<file path="src/rtl/if_fetch.sv">
// Instruction-fetch initiator: owns the PC and drives the synchronous-read instruction memory port.
// Also arbitrates a handshaked boot-loader path that writes program words and then restarts fetch.
module if_fetch #(
    parameter int unsigned IM_AW    = 13,
    parameter logic [31:0] RESET_PC = 32'h0000_0000
) (
    input  logic             cpu_clk_50M,
    input  logic             cpu_rst,
    input  logic             stall,
    input  logic             redirect_valid,
    input  logic [31:0]      redirect_pc,
    output logic [IM_AW-1:0] imaddr,
    output logic             imce,
    output logic             imwe,
    output logic [31:0]      imdin,
    input  logic [31:0]      inst,
    output logic [31:0]      id_inst,
    output logic [31:0]      id_pc,
    output logic             id_valid,
    output logic             fetch_err,
    output logic [31:0]      fetch_badaddr,
    input  logic             ld_req,
    input  logic             ld_valid,
    output logic             ld_ready,
    input  logic [31:0]      ld_addr,
    input  logic [31:0]      ld_data,
    input  logic             ld_last,
    output logic [15:0]      ld_count
);

    localparam logic [1:0] S_BOOT = 2'd0;
    localparam logic [1:0] S_RUN  = 2'd1;
    localparam logic [1:0] S_LOAD = 2'd2;
    localparam logic [1:0] S_HALT = 2'd3;

    localparam logic [15:0] LD_COUNT_MAX = 16'hFFFF;

    logic [1:0]  state, state_nx;
    logic [31:0] pc, pc_nx;
    logic [31:0] id_pc_nx;
    logic        id_valid_nx;
    logic        fetch_err_nx;
    logic [31:0] fetch_badaddr_nx;
    logic [15:0] ld_count_nx;

    // Only the word-index bits of the loader address reach the memory; the rest alias.
    logic unused_ld_addr;
    assign unused_ld_addr = ^{ld_addr[31:IM_AW+2], ld_addr[1:0]};

    // The memory holds inst while imce is low, so ID can see it directly.
    assign id_inst = inst;

    always_ff @(posedge cpu_clk_50M or posedge cpu_rst) begin
        if (cpu_rst) begin
            state <= S_BOOT;
        end else begin
            state <= state_nx;
        end
    end

    always_ff @(posedge cpu_clk_50M or posedge cpu_rst) begin
        if (cpu_rst) begin
            pc            <= RESET_PC;
            id_pc         <= RESET_PC;
            id_valid      <= 1'b0;
            fetch_err     <= 1'b0;
            fetch_badaddr <= 32'h0000_0000;
            ld_count      <= 16'h0000;
        end else begin
            pc            <= pc_nx;
            id_pc         <= id_pc_nx;
            id_valid      <= id_valid_nx;
            fetch_err     <= fetch_err_nx;
            fetch_badaddr <= fetch_badaddr_nx;
            ld_count      <= ld_count_nx;
        end
    end

    // Next-state, next-register and memory-port decode; port strobes are forced low during reset.
    always_comb begin
        state_nx         = state;
        pc_nx            = pc;
        id_pc_nx         = id_pc;
        id_valid_nx      = id_valid;
        fetch_err_nx     = fetch_err;
        fetch_badaddr_nx = fetch_badaddr;
        ld_count_nx      = ld_count;
        imce             = 1'b0;
        imwe             = 1'b0;
        imaddr           = pc[IM_AW+1:2];
        imdin            = 32'h0000_0000;
        ld_ready         = 1'b0;

        if (!cpu_rst) begin
            case (state)
                S_BOOT: begin
                    imce        = 1'b1;
                    imaddr      = RESET_PC[IM_AW+1:2];
                    id_pc_nx    = RESET_PC;
                    id_valid_nx = 1'b1;
                    pc_nx       = RESET_PC + 32'd4;
                    state_nx    = S_RUN;
                end

                S_RUN: begin
                    if (ld_req) begin
                        id_valid_nx = 1'b0;
                        ld_count_nx = 16'h0000;
                        state_nx    = S_LOAD;
                    end else if (redirect_valid && (redirect_pc[1:0] == 2'b00)) begin
                        // An aligned redirect overrides a hazard stall.
                        imce        = 1'b1;
                        imaddr      = redirect_pc[IM_AW+1:2];
                        id_pc_nx    = redirect_pc;
                        id_valid_nx = 1'b1;
                        pc_nx       = redirect_pc + 32'd4;
                    end else if (redirect_valid) begin
                        id_valid_nx      = 1'b0;
                        fetch_err_nx     = 1'b1;
                        fetch_badaddr_nx = redirect_pc;
                        state_nx         = S_HALT;
                    end else if (!stall) begin
                        imce        = 1'b1;
                        imaddr      = pc[IM_AW+1:2];
                        id_pc_nx    = pc;
                        id_valid_nx = 1'b1;
                        pc_nx       = pc + 32'd4;
                    end
                end

                S_LOAD: begin
                    ld_ready    = 1'b1;
                    id_valid_nx = 1'b0;
                    if (ld_valid) begin
                        imce   = 1'b1;
                        imwe   = 1'b1;
                        imaddr = ld_addr[IM_AW+1:2];
                        imdin  = ld_data;
                        if (ld_count != LD_COUNT_MAX) begin
                            ld_count_nx = ld_count + 16'd1;
                        end
                        if (ld_last) begin
                            pc_nx    = RESET_PC;
                            state_nx = S_BOOT;
                        end
                    end
                end

                S_HALT: begin
                    id_valid_nx = 1'b0;
                end

                default: begin
                    state_nx = S_HALT;
                end
            endcase
        end
    end

endmodule
</file>
<file path="config.mk">
export PLATFORM = asap7
export DESIGN_NAME = if_fetch
export DESIGN_NICKNAME = d
export VERILOG_FILES = /design/src/rtl/if_fetch.sv
export SDC_FILE = /design/constraint.sdc
export NUM_CORES = 1
export LEC_CHECK = 0
export CAP_MARGIN = 40
export CORE_ASPECT_RATIO = 1.2
export CORE_MARGIN = 1
export CORE_UTILIZATION = 65
export CORNER = TC
export CTS_BUF_LIST = BUFx4_ASAP7_75t_R
export CTS_CLUSTER_DIAMETER = 25
export DETAILED_ROUTE_END_ITERATION = 8
export DONT_BUFFER_PORTS = 1
export GPL_TIMING_DRIVEN = 0
export PLACE_DENSITY = 0.81
export SYNTH_ARGS = -nofsm -noshare
export SYNTH_HDL_FRONTEND = slang
export SYNTH_SLANG_ARGS = --single-unit
export TNS_END_PERCENT = 1
</file>
<file path="constraint.sdc">
# times in ps, capacitances in fF
create_clock -name cpu_clk_50M -period 1160 [get_ports cpu_clk_50M]
set_input_delay 232 -clock cpu_clk_50M [delete_from_list [all_inputs] [get_ports cpu_clk_50M]]
set_output_delay 232 -clock cpu_clk_50M [all_outputs]
set_load 5 [all_outputs]
</file>
==> results.md, run 1 <==
* I/O Buffers at 0
* Avg WL per Cell at 2.62 µm
* CP max stage delay at 45 ps
* Yosys cell types at 32
* Place WS at 379 ps
* Rel. slew slack at 0.714
* FF/Latch Area at 44.0 µm²
* Clock sink count at 116
* Area of the multi-input gates at 47.8 µm²
* Unrepaired setup endpoints after global routing: no
* Inst Count DP at 1,019
* Drt total wl at 2760 µm
* Setup TNS at 0 ps
* CP Depth at 9
* Final Skew at 7.22 ps
* Max IR drop VDD at 1.09 mV
* Pwr/cell area at 4090 mW/mm²
* Seq/Total Area, Yosys at 0.424
* Die outline area at 214 µm²
* Max_cap viols at 0
* Largest net degree at the start of global routing at 35
* Worst r2r path cells at 8
* Post-synth top area cell: DFFASRHQNx1
* Number of diodes at 0
* Hold_buf cts at 0
* Pleak at 83.2 nW
* Post-CTS setup buffers at 0
* Hold crit path type: reg -> reg
* Final setup fails at 0
* H-tree depth at 4
* Cell count of the worst hold path at 1
* Post-CTS sizing at 0
* Cells along the critical path: BUFx2 -> NAND2x1 -> BUFx2 -> BUFx2 -> BUFx2 -> AO21x1 -> INVx1 -> AO32x1 -> AO22x1
* GRT overflow at 0
* GR Util All Layers at 0.154
* Initial core utilization at 0.670
* Data arrival, critical path at 557 ps
* Worst path top cell family by delay: buffers and inverters
* M3 wire len at 1360 µm
* Worst r2r src: ld_count[0]
* Fin crit share at 0.680
* Commonest non-fill, non-tap cell in the layout: INVx1
* First-pass GRT wire length at 4070 µm
* M4 WL at 418 µm
* Outcome: finished clean
* Residual DRC at 0
* Die width at 13.5 µm
* Final Slew Violations at 0
* Layout filler cell count at 800
* Clock Tree Buf Depth at 2
* Most used cell, CP: BUFx2
* R2r endpoint: ld_count[12]
* Die extent in y at 15.8 µm
* First-pass DRT Iterations at 4
* Worst setup SP type: primary input
* Worst Tran Pin Value at 91.7 ps
* Final hold vios at 0
* Dpl hpwl at 2210 µm
* Finished Layout Cells at 1,051
* R2R Setup Slk at 721 ps
* Core area at 155 µm²
* Post-synth top flop: DFFASRHQNx1
* Commonest non-fill, non-tap cells in the layout: 123 x INVx1, 116 x DFFASRHQNx1, 116 x TIEHIx1, 85 x BUFx2
* Root Buffer: BUFx4
* Syn Area/Cell at 0.129 µm²
* Fin crit period at 789 ps
* Fin nets at 1,073
* WP data required at 928 ps
* Cell Area, Synth at 104 µm²
* Num rows at 50
* Total power at 0.473 mW
* Setup crit start: redirect_valid
* Area growth syn-to-layout at 11.5%
* Crit path max fanout at 10
* Global placer's final weighted congestion at 0.604
* Vias/cell at 8.01
* Vias after detailed routing at 8,417
* Area contributors post-synth: DFFASRHQNx1 42%, AND3x1 6.2%, AO21x1 6.2%, OA21x2 6.0%, BUFx2 6.0%
* Seq cells post-synth at 116
* CTS buffer count at 17
* Warnings, synthesis at 1
* DRT iter0 DRCs at 234
* Synth top area share at 0.424
* Buffers and inverters on the worst path at 5
* Clk Latency, worst-skew pair at 78 ps
* Final WS setup at 371 ps
* Critical Path Sink: imaddr[2]
* Clock tree from TritonCTS: built
* Vias in the first global route at 7,721
* IO Pins at 297
* CP Class: in -> out
* M2 WL at 729 µm
* Clock transition at path regs at 22 ps
* Worst setup EP type: output pin
* Share of cells above drive strength 1 at 0.242
* Fmax at 1270 MHz
* Cells after Synth at 801
* Slowest cell on the critical path: BUFx2
* Async SR Flop Fraction at 1.00
* Detail Route Antenna Nets at 0
[routing by layer]
layer,track usage,up-vias,part of all wire
M3,0.317,890,0.49
M4,0.0603,241,0.15
M6,0.00455,4,0.0029
M7,0,-,0
M5,0.0823,6,0.088
M1,-,2870,-
M2,0.295,4406,0.26
[worst min-delay path by stage]
stage               startpoint     to  slack, ps
floorplan                pc[0]  pc[0]         53
global placement         pc[1]  pc[1]         54
detailed placement       pc[0]  pc[0]         55
CTS                      pc[0]  pc[0]         55
global route             pc[0]  pc[0]         56
finish                   pc[1]  pc[1]         55
[worst register-to-register path: stages (launching register included)]
cell         delay [ps]
DFFASRHQNx1          75
OR4x1                55
OR5x1                69
OR4x1                58
OR4x2                67
NAND2x2              27
BUFx6f               26
AO21x1               20
OA21x2               22
[sequential cells by signal (all words and copies together), names as in the netlist]
register / cells
fetch_badaddr: 32
id_pc: 32
pc: 32
ld_count: 16
state: 2
fetch_err: 1
id_valid: 1
[cell families after synthesis]
family | Yosys count | share of synthesized area
AO/OA/AOI/OAI | 238 | 0.247
XOR/XNOR | 14 | 0.0217
buffers and inverters | 210 | 0.114
flip-flops | 116 | 0.424
other | 1 | 0.000422
AND/OR/NAND/NOR | 222 | 0.193
[final cells by class]
cell class | count | share of cell area
multi-input combinational | 474 | 0.414
sequential | 116 | 0.381
buffer | 86 | 0.0549
inverter | 124 | 0.0472
tie | 116 | 0.0439
tap | 100 | 0.0252
clock buffer | 22 | 0.0194
timing repair buffer | 3 | 0.00833
clock inverter | 10 | 0.00644
[power breakdown]
group / total, mW / leakage [nW] / internal, mW / switching, mW
clock network: 0.0826 / 3.42 / 0.0368 / 0.0458
logic: 0.222 / 61.2 / 0.0751 / 0.147
registers: 0.168 / 18.6 / 0.142 / 0.0267
[metrics by stage]
step	cell area, µm²	hold slack (ps)	util
finish	116	54.7	0.748
global route	116	56.3	0.748
CTS	116	54.7	0.748
detailed placement	113	55.3	0.728
global placement	112	54.1	0.722
floorplan	109	52.6	-
[synth_stat cells, types with 2 or more instances]
cell type / instances
OR2x2: 6
AO21x1: 73
AND3x1: 73
INVx1: 124
NAND2x1: 55
OR4x1: 4
OR3x1: 31
AND2x2: 17
OAI21x1: 16
AO22x1: 29
AO32x1: 38
NOR2x1: 18
AND4x1: 9
OA211x2: 6
BUFx2: 85
XNOR2x2: 6
NAND3x1: 3
AO221x1: 3
DFFASRHQNx1: 116
AND5x1: 3
XOR2x2: 8
OAI22x1: 2
AOI21x1: 7
OA21x2: 61
No activity file was read; power rests on OpenSTA's default activity.
==> run 2: changes to the inputs <==
Settings changed: ABC_AREA set to 1, CORE_UTILIZATION 65 to 59, PLACE_DENSITY 0.81 to 0.77.
Clock period 1160 ps to 677 ps, I/O delays scaled along.
==> run 2 against run 1 <==
Net effect: power rose by 89%; area after synthesis rose by 14%; critical path depth fell by 1; setup slack got worse by 230 ps; routed wire length rose by 4.4%; hold slack improved by 1.7 ps; sequential share of layout area fell by 4.3 points; clock skew fell by 2.1 ps; largest cell class unchanged; clock-buffer cell count fell by 2.
==> results.md, run 2 <==
* Largest regs: fetch_badaddr x32, id_pc x32, pc x32
* Share of cells above drive strength 1 at 0.178
* Cell count of the worst hold path at 1
* Largest net degree at the start of global routing at 37
* Global placer's final weighted congestion at 0.594
* Root Buffer: BUFx4
* CTS buffer count at 17
* Hold Startpoint: ld_count[15]
* Cells after Synth at 928
* I/O Buffers at 0
* First-pass DRT Iterations at 4
* Combinational share of power at 0.505
* Crit path max fanout at 10
* Final setup fails at 0
* Clock Tree Buf Depth at 2
* Sequential share of power at 0.341
* Vias in the first global route at 8,072
* M2 usage at 0.262
* Worst r2r path cells at 12
* R2r endpoint: ld_count[2]
* R2R Setup Slk at 278 ps
* Worst setup SP type: register
* M3 wire len at 1490 µm
* Async SR Flop Fraction at 1.00
* Clock tree from TritonCTS: built
* Pwr/cell area at 6850 mW/mm²
* WP data required at 542 ps
* Area growth syn-to-layout at 10.3%
* Clock transition at path regs at 22 ps
* Cell Area, Synth at 118 µm²
* Seq/Total Area, Yosys at 0.372
* Drt total wl at 2880 µm
* Internal Power at 0.450 mW
* Post-CTS setup buffers at 0
* Die extent in y at 17.5 µm
* Vias/cell at 7.36
* Num rows at 57
* Sw Share at 0.496
* M2 WL at 874 µm
* Vias after detailed routing at 8,761
* Warnings, synthesis at 1
* Data arrival, critical path at 397 ps
* Commonest non-fill, non-tap cell in the layout: INVx1
* Hold crit path type: reg -> reg
* Residual DRC at 0
* Pleak at 89.2 nW
* DRT iter0 DRCs at 179
* CP Class: reg -> out
* Total power at 0.892 mW
* Hold Path Sink: ld_count[15]
* Outcome: finished clean
* Final hold vios at 0
* Fin crit share at 0.787
* H-tree depth at 4
* Switching power of the nets at 0.442 mW
* Fmax at 1880 MHz
* Detail Route Antenna Nets at 0
* Number of diodes at 0
* Syn Area/Cell at 0.127 µm²
* Compound-Gate Fraction of Synth Area at 0.213
* Grt M3 use at 0.293
* Synth top area share at 0.372
* Seq cells post-synth at 116
* Worst Tran Pin Value at 103 ps
* Worst setup EP type: output pin
* Avg WL per Cell at 2.42 µm
* Dpl hpwl at 2330 µm
* Layout filler cell count at 1,096
* Setup TNS at 0 ps
* Commonest non-fill, non-tap cells in the layout: 148 x INVx1, 116 x DFFASRHQNx1, 116 x TIEHIx1, 101 x NAND2x1, 76 x NOR2x1
* Worst r2r src: ld_count[0]
* Largest family of logic cells by synthesized area: simple AND/OR/NAND/NOR gates
* Yosys cell types at 36
* Clk Latency, worst-skew pair at 75 ps
* Busiest grt layer: M3
* Adder-Cell Fraction of Synth Area at 0
* Clock power frac at 0.154
* Commonest cells post-synth: 148 x INVx1, 116 x DFFASRHQNx1, 101 x NAND2x1
* First-pass GRT wire length at 4320 µm
* Max IR drop VDD at 2.39 mV
* Max_cap viols at 0
* M4 WL at 315 µm
* Clock sink count at 116
* Post-synth top flop: DFFASRHQNx1
* Fin crit period at 532 ps
* Hold_buf cts at 0
* Core area at 198 µm²
* GRT overflow at 0
* Rel. slew slack at 0.678
* Count leader, synth: INVx1
* Initial core utilization at 0.597
* GR Util All Layers at 0.132
* Post-synth top area cell: DFFASRHQNx1
* Area contributors post-synth: DFFASRHQNx1 37%, NAND2x1 7.5%, OAI21x1 6.1%, NOR2x1 5.6%, INVx1 5.5%
* Post-CTS sizing at 0
* Final Skew at 5.12 ps
* GRT M4 Usage at 0.0391
* Final Slew Violations at 0
* Unrepaired setup endpoints after global routing: no
* Fraction of the mapped netlist area in simple logic gates at 0.297
* IO Pins at 297
* XOR/XNOR Fraction of Synth Area at 0
* Die outline area at 261 µm²
* Fin nets at 1,200
* Die width at 14.9 µm
==> run 2: worst max-delay path by stage <==
stage	start	to	slack (ps)	depth (start not counted)
finish	state[0]	imaddr[3]	145	8
global route	state[0]	imaddr[3]	128	8
CTS	state[0]	imaddr[3]	145	8
detailed placement	cpu_rst	ld_ready	179	5
global placement	cpu_rst	ld_ready	23	3
floorplan	cpu_rst	imdin[24]	96	3
==> run 2: cells by family (layout without fill, tap and decap cells) <==
logic type | count (synthesis) | in the layout
AO/OA/AOI/OAI | 230 | 230
buffers and inverters | 237 | 271
flip-flops | 116 | 116
other | 1 | 116
AND/OR/NAND/NOR | 344 | 344
==> run 2: per-layer routing <==
metal,vias to the layer above,part of all wire
M6,0,0
M4,176,0.11
M5,0,0.068
M3,743,0.52
M1,3140,-
M7,-,0
M2,4702,0.30
==> run 2: layout make-up <==
class / instances / area [µm²] / share of cell area
buffer: 81 / 6.90 / 0.0529
clock buffer: 20 / 2.04 / 0.0157
clock inverter: 11 / 0.787 / 0.00604
inverter: 156 / 7.01 / 0.0538
multi-input combinational: 574 / 60.2 / 0.462
sequential: 116 / 44.0 / 0.338
tap: 114 / 3.32 / 0.0255
tie: 116 / 5.07 / 0.0389
timing repair buffer: 3 / 0.962 / 0.00739
==> run 2: stage by stage <==
step | std cells | utilization | hold WS (ps) | cell area [µm²] | setup WS [ps]
CTS | 1191 | 0.659 | 56.5 | 130 | 145
global route | 1191 | 0.659 | 54.9 | 130 | 128
floorplan | 1043 | - | 55.2 | 123 | 95.7
finish | 1191 | 0.659 | 56.4 | 130 | 145
global placement | 1157 | 0.639 | 56.6 | 126 | 23.4
detailed placement | 1160 | 0.644 | 57.0 | 127 | 179
==> run 2: worst max-delay path: stages (launching register included) <==
cell	delay, ps
DFFASRHQNx1	59
BUFx4f	28
INVx2	17
NOR2x2	21
INVx1	42
OA211x2	48
INVx1	16
BUFx2	33
AO22x1	51
==> run 2: power by group through the flow <==
stage / Clock, mW / Sequential (mW) / Combinational, mW
final: 0.137 / 0.305 / 0.450
after global routing: 0.144 / 0.308 / 0.467
after CTS: 0.138 / 0.305 / 0.451
after detailed placement: 0 / 0.310 / 0.450
after global placement: 0 / 0.309 / 0.446
after floorplan: 0 / 0.305 / 0.406
==> run 3: changes to the inputs <==
Settings changed: CORE_UTILIZATION 59 to 65, PLACE_DENSITY 0.77 to 0.81.
Clock period 677 ps to 491 ps, I/O delays scaled along.
==> run 3 against run 2 <==
Net effect: sequential power increased by 38%; clock skew grew 0.17 ps; largest cell class unchanged; via count down 0.60%; flip-flop and latch count unchanged; final area fell by 0.18%; critical path depth did not move; power increased by 38%; first-iteration DRC count up 15%; critical endpoint is now imaddr[9].
==> results.md, run 3 (synthesis results as in run 2) <==
* Outcome: finished clean
* Layout filler cell count at 1,032
* Vias/cell at 7.35
* Pleak at 89.2 nW
* Die extent in y at 16.8 µm
* Dpl hpwl at 2300 µm
* Worst setup EP type: output pin
* GR Util All Layers at 0.143
* Share of cells above drive strength 1 at 0.182
* Area of the multi-input gates at 60.2 µm²
* Drt total wl at 2840 µm
* Largest net degree at the start of global routing at 58
* Post-CTS setup buffers at 0
* GRT overflow at 0
* Total power at 1.23 mW
* I/O Buffers at 0
* First-pass GRT wire length at 4280 µm
* Rel. slew slack at 0.678
* Die width at 14.3 µm
* R2R Setup Slk at 91 ps
* Vias in the first global route at 8,096
* FF/Latch Area at 44.0 µm²
* Global placer's final weighted congestion at 0.625
* Clock tree from TritonCTS: built
* Fin util at 0.728
* Clock Tree Buf Depth at 2
* Worst r2r src: ld_count[0]
* Initial core utilization at 0.661
* CP Class: reg -> out
* Root Buffer: BUFx4
* Hold Startpoint: redirect_pc[5]
* Unrepaired setup endpoints after global routing: no
* Fin crit period at 479 ps
* Cell count of the worst hold path at 1
* Vias after detailed routing at 8,708
* Largest regs: fetch_badaddr x32, id_pc x32, pc x32
* Die outline area at 240 µm²
* First-pass DRT Iterations at 4
* Final WS setup at 11.9 ps
* Setup crit start: state[0]
* Core area at 179 µm²
* Clock transition at path regs at 23 ps
* Clk Latency, worst-skew pair at 75 ps
* Placed Area at 127 µm²
* Place WS at 45.3 ps
* Hold crit path type: in -> reg
* Setup TNS at 0 ps
* Worst Tran Pin Value at 103 ps
* Hold_buf cts at 0
* Final hold vios at 0
* Area growth syn-to-layout at 10.1%
* Crit path max fanout at 10
* Num rows at 54
* Pwr/cell area at 9460 mW/mm²
* Final Slew Violations at 0
* H-tree depth at 4
* Number of diodes at 0
* Final Skew at 5.28 ps
* Fmax at 2090 MHz
* Final Instance Area at 130 µm²
* Commonest non-fill, non-tap cells in the layout: 146 x INVx1, 116 x DFFASRHQNx1, 116 x TIEHIx1, 101 x NAND2x1, 76 x NOR2x1
* DRT iter0 DRCs at 206
* Avg WL per Cell at 2.39 µm
* Fin crit share at 0.976
* Clock sink count at 116
* WP data required at 393 ps
* Fin nets at 1,199
* IO Pins at 297
* CTS buffer count at 17
* Data arrival, critical path at 381 ps
* Worst r2r path cells at 12
* Residual DRC at 0
* Max_cap viols at 0
* Worst setup SP type: register
* Detail Route Antenna Nets at 0
* Max IR drop VDD at 3.07 mV
* Commonest non-fill, non-tap cell in the layout: INVx1
* Final setup fails at 0
-- run 3: cell count changes in the layout (fill, tap and decap cells not counted), sizes merged --
| cell | previous run | this run |
|---|---|---|
| INV | 167 | 169 |
| BUF | 104 | 102 |
-- run 3: routing by layer --
layer  wire length, µm  part of all wire  vias up  global-route usage
M7                   0                 0        -                   0
M6                   0                 0        0                   0
M5                 213             0.075        0              0.0641
M4                 325              0.11      198              0.0452
M3                1450              0.51      725               0.307
M2                 847              0.30     4646               0.283
M1                   -                 -     3139                   -
-- run 3: area by class of cell --
cell class              instances  share of cell area
multi-input cells             574               0.463
repair buffers                  2             0.00673
clock buffers                  19              0.0149
plain buffers                  81              0.0530
well taps                     108              0.0242
tie cells                     116              0.0390
clock inverters                13             0.00661
inverters                     156              0.0541
flip-flops and latches        116               0.338
-- run 3: worst paths after layout --
path,endpoint
max,imaddr[9]
min,fetch_badaddr[5]
max reg2reg,ld_count[2]
min reg2reg,pc[23]
max in group asynchronous,id_pc[18]
min in group asynchronous,fetch_badaddr[11]
-- run 3: per-stage QoR --
stage,hold slack [ps],std cells
global placement,56.6,1151
global route,16.9,1185
detailed placement,57.6,1153
floorplan,55.2,1043
CTS,22.7,1185
finish,22.8,1185
-- run 3: power by group --
group	leakage (nW)	switching, mW	total, mW	internal [mW]
Clock	3.11	0.109	0.185	0.0769
Sequential	18.4	0.0654	0.421	0.356
Combinational	67.7	0.439	0.624	0.185
Total	89.2	0.613	1.23	0.618
-- run 3: critical path, stage by stage (launching register included) --
cell and delay (ps):
DFFASRHQNx1 60, BUFx4f 29, INVx2 19, AND3x1 43
INVx1 12, OA211x2 36, INVx1 15, BUFx2 35
AO22x1 52
-- run 3: timing repair --
action / CTS / global route
setup endpoints to repair: 10 / 10
resized for setup: 1 / 3
hold endpoints to repair: 0 / 0
